==> config.mk <==
export PLATFORM = asap7
export DESIGN_NAME = acc_bank
export DESIGN_NICKNAME = d
export VERILOG_FILES = /design/src/rtl/acc_bank.sv
export SDC_FILE = /design/constraint.sdc
export NUM_CORES = 1
export LEC_CHECK = 0
export BUFFER_PORTS_ARGS = -buffer_cell BUFx4_ASAP7_75t_R
export CAP_MARGIN = 20
export CORE_ASPECT_RATIO = 0.75
export CORE_UTILIZATION = 55
export CORNER = BC
export CTS_BUF_LIST = BUFx4_ASAP7_75t_R BUFx8_ASAP7_75t_R
export DETAILED_ROUTE_END_ITERATION = 16
export GPL_TIMING_DRIVEN = 0
export PLACE_DENSITY_LB_ADDON = 0.3
export SYNTH_ARGS = -nofsm -noshare
export SYNTH_HDL_FRONTEND = slang
export SYNTH_SLANG_ARGS = --single-unit
==> constraint.sdc <==
# times in ps, capacitances in fF
create_clock -name clk -period 740 [get_ports clk]
set_clock_uncertainty 15 [all_clocks]
set_input_delay 111 -clock clk [delete_from_list [all_inputs] [get_ports clk]]
set_output_delay 111 -clock clk [all_outputs]
set_load 2 [all_outputs]
==> src/rtl/acc_bank.sv <==
// Multi-channel accumulator bank: NCH WIDTH-bit accumulators share one adder/subtractor.
// Each accepted op registers its result, carry/borrow and overflow with one cycle of latency.
module acc_bank #(
    parameter int WIDTH = 8,
    parameter int NCH   = 4,
    parameter int CHW   = 2,
    parameter int SAT   = 0
) (
    input  logic             clk,
    input  logic             clear,
    input  logic             in_valid,
    input  logic [1:0]       op,
    input  logic [CHW-1:0]   ch,
    input  logic [WIDTH-1:0] accin,
    input  logic             cin,
    output logic             out_valid,
    output logic [CHW-1:0]   out_ch,
    output logic [WIDTH-1:0] account,
    output logic             cout,
    output logic             ovf,
    output logic [NCH-1:0]   sticky_ovf
);

    typedef enum logic [1:0] {
        OP_ADD  = 2'b00,
        OP_SUB  = 2'b01,
        OP_LOAD = 2'b10,
        OP_READ = 2'b11
    } op_t;

    op_t              op_sel;
    logic [WIDTH-1:0] acc [NCH];
    logic [WIDTH-1:0] cur;
    logic [WIDTH-1:0] res;
    logic [WIDTH-1:0] nxt;
    logic [WIDTH:0]   sum;
    logic [WIDTH:0]   diff;
    logic [NCH-1:0]   hit;
    logic             in_range;
    logic             c_out;
    logic             ov;
    logic             wr;

    assign op_sel = op_t'(op);

    always_comb begin
        cur = '0;
        hit = '0;
        // One-hot decode keeps out-of-range channels from ever indexing the array
        for (int unsigned i = 0; i < NCH; i++) begin
            if (ch == CHW'(i)) begin
                hit[i] = 1'b1;
                cur    = acc[i];
            end
        end
        in_range = |hit;

        sum  = {1'b0, cur} + {1'b0, accin} + {{WIDTH{1'b0}}, cin};
        diff = {1'b0, cur} - {1'b0, accin} - {{WIDTH{1'b0}}, cin};

        res   = cur;
        nxt   = cur;
        c_out = 1'b0;
        ov    = 1'b0;
        wr    = 1'b0;
        case (op_sel)
            OP_ADD: begin
                res   = sum[WIDTH-1:0];
                c_out = sum[WIDTH];
                ov    = (cur[WIDTH-1] == accin[WIDTH-1]) && (res[WIDTH-1] != cur[WIDTH-1]);
                nxt   = (SAT != 0 && c_out) ? '1 : res;
                wr    = 1'b1;
            end
            OP_SUB: begin
                res   = diff[WIDTH-1:0];
                c_out = diff[WIDTH];
                ov    = (cur[WIDTH-1] != accin[WIDTH-1]) && (res[WIDTH-1] != cur[WIDTH-1]);
                nxt   = (SAT != 0 && c_out) ? '0 : res;
                wr    = 1'b1;
            end
            OP_LOAD: begin
                nxt = accin;
                wr  = 1'b1;
            end
            default: nxt = cur;
        endcase

        if (!in_range) begin
            nxt   = '0;
            c_out = 1'b0;
            ov    = 1'b0;
            wr    = 1'b0;
        end
    end

    always_ff @(posedge clk) begin
        if (clear) begin
            for (int unsigned i = 0; i < NCH; i++) acc[i] <= '0;
            out_valid  <= 1'b0;
            out_ch     <= '0;
            account    <= '0;
            cout       <= 1'b0;
            ovf        <= 1'b0;
            sticky_ovf <= '0;
        end else if (in_valid) begin
            out_valid <= 1'b1;
            out_ch    <= ch;
            account   <= nxt;
            cout      <= c_out;
            ovf       <= ov;
            for (int unsigned i = 0; i < NCH; i++) begin
                if (hit[i]) begin
                    if (wr) acc[i] <= nxt;
                    if (op_sel == OP_LOAD) sticky_ovf[i] <= 1'b0;
                    else if (ov)          sticky_ovf[i] <= 1'b1;
                end
            end
        end else begin
            out_valid <= 1'b0;
        end
    end

endmodule

==> results_dict.tcl, run 1 <==
set metrics [dict create \
    hold_start "acc[2][3]" \
    dr.pass1.iters 3 \
    totalWireLength_um 995 \
    setup_tns_ps 0 \
    drcViolationCount 0 \
    cts_buffers 5 \
    initial_core_util_pct 56.7 \
    gp_congestion 0.552 \
    netlist_area_um2 50.9 \
    finalNonFillerCells 512 \
    vias 3787 \
    io_buffers 30 \
    whs_path_depth 2 \
    period_needed_ps 469 \
    final_nets 475 \
    cts_tree "done" \
    die_y_um 10.3 \
    setup_viol 0 \
    grt_max_degree 14 \
    drv_slew 0 \
    synth-warning-count 1 \
    htree_levels 2 \
    crit_fanout 10 \
    rsz0062_at_grt "no" \
    total_leakage_power_nw 36.9 \
    layout-drive-gt1-share_pct 41.2 \
    fin_crit_sh_pct 63.4 \
    final_antenna_net_count 0 \
    syn_nets 438 \
    finalPower_uw 268 \
    die_area_um2 135 \
    ios 33 \
    max-slew-margin-rel_pct 80.7 \
    wl_m3_um 470 \
    dp_cells 505 \
    rr_worst_depth 16 \
    ys_ff_latch 49 \
    fillCellCount 497 \
    routed_via_density 7.40 \
    synth_xor_xnor_area_share_pct 5.04 \
    synth_comb_area_leader "compound AO/OA/AOI/OAI gates" \
    wl_m2_um 413 \
    wl_m4_um 94 \
    ir_worst_vdd_mv 2.08 \
    hold_class "flop to flop" \
    crit-reg2reg-launch "acc[1][0]" \
    setup.worst_path.start_class "input pin" \
    startpoint "ch[0]" \
    worstSetupPathType "input pin to flop" \
    core_area_um2 89.7 \
    drt_iter0_markers 75 \
    avgSynthCellArea_um2 0.123 \
    synth-compound-area-share_pct 33.0 \
    grt_pass1_wl_um 1630 \
    fp-row-count 30 \
    gr-total-overflow 0 \
    hold_viol_final 0 \
    whs_ps 30.9 \
    cts-root-buf "BUFx4" \
    max_cap_violations 0 \
    antenna_cells 0 \
    max_freq_mhz 2130 \
    synthDistinctLibCells 40 \
    ys_seq_area_share_pct 28.1 \
    clk_pin_slew_worst_paths_ps 19 \
    critPathRequiredTime_ps 767 \
    worst_pin_slew_ps 61.9 \
    hold_buffers 0 \
    dp.final_hpwl_um 801 \
    pwr_density_cell_mw_per_mm2 4740 \
    wl_per_cell_um 1.94 \
    syn-instance-count 415 \
    ctsResizeCount 0 \
    grt_usage_pct 9.34 \
    dp_slack_ps 221 \
    yosys.area_share.simple_pct 18.8 \
    status "finished, final reports clean" \
    crit_path_end_kind "flop" \
    final.setup.worst_slack_ps 271 \
    arrival_ps 496 \
    first_global_vias 3475 \
    fp.dieW_um 13.1 \
    syn_to_final_growth_pct 11.0 \
    clk_latency_ps 44 \
    clockBufferDepth 2 \
    post-cts-setup-buffers 0 \
    cts.sinks 49 \
    synthAdderAreaFrac_pct 5.39 \
]
[area by class of cell]
| class | count | area (µm²) | area share [%] |
|---|---|---|---|
| multi-input cells | 279 | 31.7 | 56.1 |
| repair buffers | 30 | 3.06 | 5.42 |
| well taps | 60 | 1.75 | 3.10 |
| inverters | 62 | 2.78 | 4.93 |
| plain buffers | 25 | 2.14 | 3.79 |
| clock buffers | 7 | 0.787 | 1.39 |
| flip-flops and latches | 49 | 14.3 | 25.3 |
[cell usage in the layout, fill, tap and decap left out, drive strengths merged]
master / count
AND3: 5
OR4: 1
AO22: 1
OAI22: 1
AND2: 15
AOI221: 1
NOR3: 1
BUF: 62
OA22: 1
NAND2: 32
DFFHQN: 49
OA21: 29
NOR2: 12
AOI211: 4
AND5: 2
OAI21: 24
OR2: 9
XOR2: 2
XNOR2: 14
AO21: 21
OA211: 28
OA31: 1
AO221: 9
AND4: 4
MAJ: 10
AO31: 2
AOI21: 6
OR3: 25
AO32: 8
FA: 7
INV: 62
AO211: 4
[synth_stat cells, drive strengths merged]
master | instances | area share, %
FA | 7 | 2.8
DFFHQN | 49 | 28
AO32 | 8 | 1.8
OR2 | 9 | 1.5
XNOR2 | 14 | 4.4
AND2 | 15 | 2.6
NOR2 | 12 | 2.1
OR4 | 1 | 0.20
AND3 | 5 | 0.86
OA211 | 28 | 6.4
AO221 | 9 | 2.7
AO21 | 21 | 3.6
OAI21 | 24 | 5.5
OA21 | 29 | 5.8
AOI211 | 4 | 1.4
INV | 62 | 5.5
AO31 | 2 | 0.92
AO211 | 4 | 1.8
XOR2 | 2 | 0.63
AND4 | 4 | 0.83
OAI22 | 1 | 0.29
NOR3 | 1 | 0.32
OA31 | 1 | 0.43
AOI21 | 6 | 1.4
AND5 | 2 | 0.46
MAJ | 10 | 2.6
AOI221 | 1 | 0.40
BUF | 25 | 4.2
OA22 | 1 | 0.29
AO22 | 1 | 0.26
OR3 | 25 | 4.3
NAND2 | 32 | 5.6
[metrics by stage]
step           utilization [%]  instance area (µm²)
4_1_cts                   63.0                 56.5
5_1_grt                   63.0                 56.5
6_report                  63.0                 56.5
2_1_floorplan                -                 50.9
3_3_place_gp              62.1                 55.7
3_5_place_dp              62.1                 55.7
[flip-flops by register name, summed over array words and instances (netlist names)]
name,cells
acc,32
out_ch,2
ovf,1
cout,1
account,8
sticky_ovf,4
out_valid,1
[routing by layer]
metal | GRT usage [%] | part of all wire [%] | up-vias
M1 | - | - | 1490
M2 | 23.9 | 42 | 2072
M3 | 17.5 | 47 | 202
M4 | 2.39 | 9.4 | 23
M5 | 1.75 | 1.6 | 0
M6 | 0 | 0 | 0
M7 | 0 | 0 | -
[path summary, 6_finish.rpt]
kind	endpoint	slack [ps]
setup reg to reg	account[6]	357
hold / removal	acc[2][3]	31
setup / recovery	account[6]	271
hold reg to reg	acc[2][3]	31
[logic make-up (layout without fill, tap and decap cells)]
family | Yosys count | after routing
flops | 49 | 49
buf+inv | 87 | 124
compound gates | 140 | 140
simple gates | 106 | 106
xor+xnor | 16 | 16
fa+ha+maj | 17 | 17
[power breakdown]
part | total, mW | internal (mW) | leakage (nW) | switching [mW]
logic | 0.100 | 0.0501 | 28.4 | 0.0502
registers | 0.111 | 0.107 | 7.99 | 0.00368
clock network | 0.0566 | 0.0256 | 0.609 | 0.0311
[worst max-delay path, cell delays in order]
cell and delay (ps):
BUFx4 20, BUFx3 23, BUFx6f 19, NAND2x1 7, OA211x2 28, NOR2x1 14, INVx1 11, FAx1 24
MAJx2 26, INVx1 6, MAJx2 20, MAJx2 20, NOR2x1 10, FAx1 23, XNOR2x2 26, XNOR2x2 24
OA211x2 21, AO221x1 32, OA211x2 27
Note: power is estimated with default switching activity, not from simulation.
==> run 2: changes to the inputs <==
--- a/config.mk
+++ b/config.mk
@@ -5,6 +5,7 @@
 export SDC_FILE = /design/constraint.sdc
 export NUM_CORES = 1
 export LEC_CHECK = 0
+export ABC_AREA = 1
 export BUFFER_PORTS_ARGS = -buffer_cell BUFx4_ASAP7_75t_R
 export CAP_MARGIN = 20
 export CORE_ASPECT_RATIO = 0.75
==> constraint.sdc (replaced) <==
# times in ps, capacitances in fF
create_clock -name clk -period 480 [get_ports clk]
set_clock_uncertainty 15 [all_clocks]
set_input_delay 72 -clock clk [delete_from_list [all_inputs] [get_ports clk]]
set_output_delay 72 -clock clk [all_outputs]
set_load 2 [all_outputs]
==> run 2 against run 1 <==
Compared with the run above:
- synthesized cell count up 6.7%
- utilization up 0.39 points
- total power up 52%
- critical path type unchanged
- sequential cell count unchanged
- sequential power is 51% higher
- worst setup slack got worse by 180 ps
==> results_dict.tcl, run 2 <==
set metrics [dict create \
    total_leakage_power_nw 34.3 \
    startpoint "ch[0]" \
    cts_tree "done" \
    die_area_um2 138 \
    ir_worst_vdd_mv 2.93 \
    grt_max_degree 14 \
    cpMaxStageDelayCell "OR4x1" \
    grt_usage_pct 9.16 \
    fin_crit_sh_pct 80.1 \
    crit-reg2reg-launch "acc[3][0]" \
    totalWireLength_um 991 \
    largestRegisters "acc: 32 flops, account: 8 flops, sticky_ovf: 4 flops" \
    seq_power_share_pct 41.3 \
    pwr_density_cell_mw_per_mm2 7080 \
    endpoint "acc[0][6]" \
    rsz0062_at_grt "no" \
    synth_async_sr_flop_share_pct 0 \
    crit_path_end_kind "flop" \
    htree_levels 2 \
    synthDistinctLibCells 37 \
    grt_pass1_wl_um 1650 \
    cts_buffers 5 \
    clk_latency_ps 43 \
    r2r_setup_slack_ps 142 \
    clockBufferDepth 2 \
    setup_tns_ps 0 \
    arrival_ps 400 \
    initial_core_util_pct 57.5 \
    wl_per_cell_um 1.85 \
    dr.pass1.iters 3 \
    yosys-top-cells-area "DFFHQNx1 (27%), OAI21x1 (8.1%), INVx1 (7.5%), NAND2x1 (7.2%), AOI21x1 (6.5%)" \
    period_needed_ps 385 \
    yosysTopAreaCellShare_pct 27.4 \
    crit_cells 19 \
    max_freq_mhz 2600 \
    worstSetupPathType "input pin to flop" \
    synth_area_leader_cell "DFFHQNx1" \
    ios 33 \
    gr-total-overflow 0 \
    pwr-share-clk_pct 21.3 \
    core_area_um2 90.5 \
    power_switching_uw 144 \
    antenna_cells 0 \
    hold_buffers 0 \
    path_delay_family "simple AND/OR/NAND/NOR gates" \
    cts.sinks 49 \
    rr_worst_depth 16 \
    worst_pin_slew_ps 82.9 \
    finalPower_uw 406 \
    p_sw_share_pct 35.5 \
    syn-instance-count 443 \
    max-slew-margin-rel_pct 74.1 \
    cp.buffers_inverters 5 \
    final_common_cell "INVx1" \
    largest_reg_flops 32 \
    r2r_end "acc[1][6]" \
    fillCellCount 501 \
    fp.dieW_um 13.2 \
    hold_class "flop to flop" \
    crit_fanout 10 \
    ctsResizeCount 0 \
    final_nets 500 \
    gp_congestion 0.597 \
    ys_ff_latch 49 \
    hold_viol_final 0 \
    post-cts-setup-buffers 0 \
    syn_to_final_growth_pct 10.2 \
    io_buffers 27 \
    synth.most_common_cell "INVx1" \
    routed_via_density 7.04 \
    vias 3782 \
    utilization_pct 63.4 \
    clk_pin_slew_worst_paths_ps 19 \
    synthTopCellsByCount "INVx1 (89), DFFHQNx1 (49), NAND2x1 (43)" \
    final_cell_mix "INVx1 (89), DFFHQNx1 (49), NAND2x1 (43), OAI21x1 (36), NOR2x1 (35)" \
    fp-row-count 30 \
    synth-warning-count 1 \
    die_y_um 10.4 \
    drv_slew 0 \
    drcViolationCount 0 \
    dp.final_hpwl_um 833 \
    avgSynthCellArea_um2 0.118 \
    setup.worst_path.start_class "input pin" \
    max_cap_violations 0 \
    setup_viol 0 \
    p_int_uw 262 \
    status "finished, final reports clean" \
    final_antenna_net_count 0 \
    max_stage_delay_ps 35 \
    drt_iter0_markers 55 \
    critPathRequiredTime_ps 495 \
    pwr-share-comb_pct 37.4 \
    netlist_area_um2 52.1 \
    layout-drive-gt1-share_pct 22.0 \
    syn_nets 466 \
    worstPathCellList "BUFx4 > BUFx6f > NAND2x2 > NOR2x1 > OR4x1 > INVx1 > FAx1 > INVx1 > NAND2x1 > AOI21x1 > OAI21x1 > FAx1 > NOR2x1 > OA21x2 > AOI21x1 > OA21x2 > OR2x2 > INVx2 > OAI22x1" \
    first_global_vias 3489 \
    ys_seq_area_share_pct 27.4 \
    cts-root-buf "BUFx4" \
    top_register "acc" \
    synth-main-ff-cell "DFFHQNx1" \
]
-- run 2: worst reg2reg max path: stages, from the launching register on --
cell and delay [ps]:
DFFHQNx1 44, NOR2x1 12, OR4x1 36, INVx1 14, FAx1 18, INVx1 18
NAND2x1 10, AOI21x1 10, OAI21x1 14, FAx1 28, NOR2x1 19, OA21x2 22
AOI21x1 9, OA21x2 17, OR2x2 19, INVx2 13, OAI22x1 10
-- run 2: kinds of logic after synthesis --
kind of cell | after synthesis | synth area share (%)
buf+inv | 106 | 10.2
compound gates | 141 | 32.2
xor+xnor | 9 | 2.83
simple gates | 131 | 24.6
flops | 49 | 27.4
fa+ha+maj | 7 | 2.74
-- run 2: power by group through the flow --
| stage | Combinational, mW | Sequential, mW | Clock, mW |
|---|---|---|---|
| 2_1_floorplan | 0.128 | 0.173 | 0 |
| 3_3_place_gp | 0.151 | 0.174 | 0 |
| 3_5_place_dp | 0.152 | 0.174 | 0 |
| 4_1_cts | 0.152 | 0.168 | 0.0873 |
| 5_1_grt | 0.159 | 0.168 | 0.0913 |
| 6_report | 0.152 | 0.168 | 0.0865 |
-- run 2: worst min path at each step --
| stage | from | endpoint | slack, ps | cells past startpoint |
|---|---|---|---|---|
| detailed placement | acc[0][2] | acc[0][2] | 21 | 1 |
| floorplan | acc[0][1] | acc[0][1] | 20 | 1 |
| global route | acc[0][2] | acc[0][2] | 22 | 1 |
| finish | acc[2][2] | acc[2][2] | 21 | 1 |
| global placement | acc[0][1] | acc[0][1] | 20 | 1 |
| CTS | acc[2][2] | acc[2][2] | 21 | 1 |
-- run 2: final cells by class --
| class | instances | area [µm²] | area share [%] |
|---|---|---|---|
| timing repair buffer | 27 | 2.76 | 4.80 |
| clock buffer | 7 | 0.787 | 1.37 |
| multi-input combinational | 288 | 32.5 | 56.6 |
| tap | 60 | 1.75 | 3.05 |
| inverter | 95 | 4.34 | 7.57 |
| buffer | 11 | 0.991 | 1.73 |
| sequential | 49 | 14.3 | 24.9 |
-- run 2: layer usage --
layer / track usage, % / vias to the layer above / wire (µm)
M2: 24.6 / 2015 / 425
M6: 0 / 0 / 0
M5: 1.36 / 0 / 12
M7: 0 / - / 0
M3: 16.0 / 250 / 431
M4: 2.74 / 21 / 122
M1: - / 1496 / -
-- run 2: metrics by stage --
stage                     cell area, µm²  std cells  setup WS (ps)  hold slack (ps)
after CTS                           57.4        537           98.1             21.4
after global routing                57.4        537           85.5             22.3
after floorplan                     52.1        443           95.8             19.5
after global placement              56.6        530           59.4             20.4
after detailed placement            56.6        530           55.6             21.1
final                               57.4        537           95.5             21.2
==> run 3: changes to the inputs <==
==> constraint.sdc (replaced) <==
# times in ps, capacitances in fF
create_clock -name clk -period 370 [get_ports clk]
set_clock_uncertainty 15 [all_clocks]
set_input_delay 55.5 -clock clk [delete_from_list [all_inputs] [get_ports clk]]
set_output_delay 55.5 -clock clk [all_outputs]
set_load 2 [all_outputs]
==> run 3 against run 2 <==
Compared with the run above:
- sequential share of layout area down 0.076 points
- global-route usage stayed put
- first-iteration DRC count down 16%
- hold slack is essentially flat
- clock-buffer cell count stayed put
- non-clock buffer count rose by 2
- largest cell class unchanged
- highest routed layer unchanged
==> results_dict.tcl, run 3 (synthesis results as in run 2) <==
set metrics [dict create \
    hold_viol_final 0 \
    worst_pin_slew_ps 83.1 \
    fp-row-count 30 \
    hold_buffers 0 \
    finalPower_uw 528 \
    largest_reg_flops 32 \
    arrival_ps 376 \
    worstSetupPathType "input pin to flop" \
    antenna_cells 0 \
    routed_via_density 7.06 \
    drcViolationCount 0 \
    final_cell_mix "INVx1 (89), DFFHQNx1 (49), NAND2x1 (43), OAI21x1 (36), NOR2x1 (35)" \
    final.setup.worst_slack_ps 8.86 \
    clockBufferDepth 2 \
    rsz0062_at_grt "no" \
    grt_max_degree 14 \
    pwr_density_cell_mw_per_mm2 9180 \
    drv_slew 0 \
    cts-root-buf "BUFx4" \
    r2r_setup_slack_ps 35 \
    cts_tree "done" \
    ios 33 \
    fp.dieW_um 13.2 \
    crit_path_end_kind "flop" \
    clk_latency_ps 43 \
    post-cts-setup-buffers 0 \
    wl_per_cell_um 1.86 \
    ir_worst_vdd_mv 3.80 \
    totalWireLength_um 1000 \
    max_freq_mhz 2770 \
    core_area_um2 90.5 \
    ctsResizeCount 0 \
    vias 3808 \
    setup_tns_ps 0 \
    syn_to_final_growth_pct 10.5 \
    max_cap_violations 0 \
    utilization_pct 63.6 \
    htree_levels 2 \
    period_needed_ps 361 \
    dr.pass1.iters 3 \
    first_global_vias 3489 \
    fin_crit_sh_pct 97.6 \
    grt_usage_pct 9.16 \
    dp.final_hpwl_um 833 \
    whs_ps 21.2 \
    hold_class "flop to flop" \
    top_register "acc" \
    gp_congestion 0.597 \
    setup.worst_path.start_class "input pin" \
    status "finished, final reports clean" \
    drt_iter0_markers 46 \
    final_antenna_net_count 0 \
    dp_slack_ps -37.9 \
    layout-drive-gt1-share_pct 22.3 \
    final_common_cell "INVx1" \
    die_y_um 10.4 \
    cts.sinks 49 \
    largestRegisters "acc: 32 flops, account: 8 flops, sticky_ovf: 4 flops" \
    critPathRequiredTime_ps 385 \
    clk_pin_slew_worst_paths_ps 19 \
    fillCellCount 501 \
    crit_fanout 10 \
    die_area_um2 138 \
    io_buffers 27 \
    final_nets 502 \
    max-slew-margin-rel_pct 74.0 \
    total_leakage_power_nw 34.5 \
    grt_pass1_wl_um 1650 \
    initial_core_util_pct 57.5 \
    setup_viol 0 \
    gr-total-overflow 0 \
    cts_buffers 5 \
]
==> run 3: cell count changes in the layout (fill, tap and decap cells not counted), sizes merged <==
| cell | change |
|---|---|
| BUF | +2 |
==> run 3: path summary, 6_finish.rpt <==
path / startpoint / endpoint / depth (start not counted)
worst min register to register: acc[2][2] / acc[2][2] / 1
worst min-delay path: acc[2][2] / acc[2][2] / 1
worst max register to register: acc[2][3] / acc[0][6] / 16
worst max-delay path: ch[0] / acc[0][6] / 19
==> run 3: final cells by class <==
type / count / area [µm²] / area share (%)
multi-input cells: 288 / 32.5 / 56.4
flip-flops and latches: 49 / 14.3 / 24.8
inverters: 95 / 4.34 / 7.55
repair buffers: 29 / 2.93 / 5.09
well taps: 60 / 1.75 / 3.04
plain buffers: 11 / 0.991 / 1.72
clock buffers: 7 / 0.787 / 1.37
==> run 3: metrics by stage <==
step                std cells  area, µm²
global route              539       57.6
floorplan                 443       52.1
CTS                       537       57.4
finish                    539       57.6
global placement          530       56.6
detailed placement        530       56.6
==> run 3: critical path: stages <==
cell	delay (ps)
BUFx4	18
BUFx6f	18
NAND2x2	22
NOR2x1	10
OR4x1	36
INVx1	13
FAx1	18
INVx1	14
NAND2x1	9
AOI21x1	10
OAI21x1	14
FAx1	26
NOR2x1	16
OA21x2	21
AOI21x1	9
OA21x2	17
OR2x2	19
INVx2	11
OAI22x1	10
==> run 3: layer usage <==
layer  vias to the layer above  GRT usage [%]  routed length (µm)  part of all wire [%]
M1                        1500              -                   -                     -
M2                        2062           24.6                 430                    43
M3                         227           16.0                 441                    44
M4                          19           2.74                 118                    12
M5                           0           1.36                  13                   1.3
M6                           0              0                   0                     0
M7                           -              0                   0                     0
==> run 3: power breakdown <==
group / total (mW) / leakage, nW / internal [mW] / switching (mW)
logic: 0.199 / 25.9 / 0.0770 / 0.122
clock network: 0.112 / 0.609 / 0.0511 / 0.0608
registers: 0.218 / 8.01 / 0.212 / 0.00522
total: 0.528 / 34.5 / 0.341 / 0.188
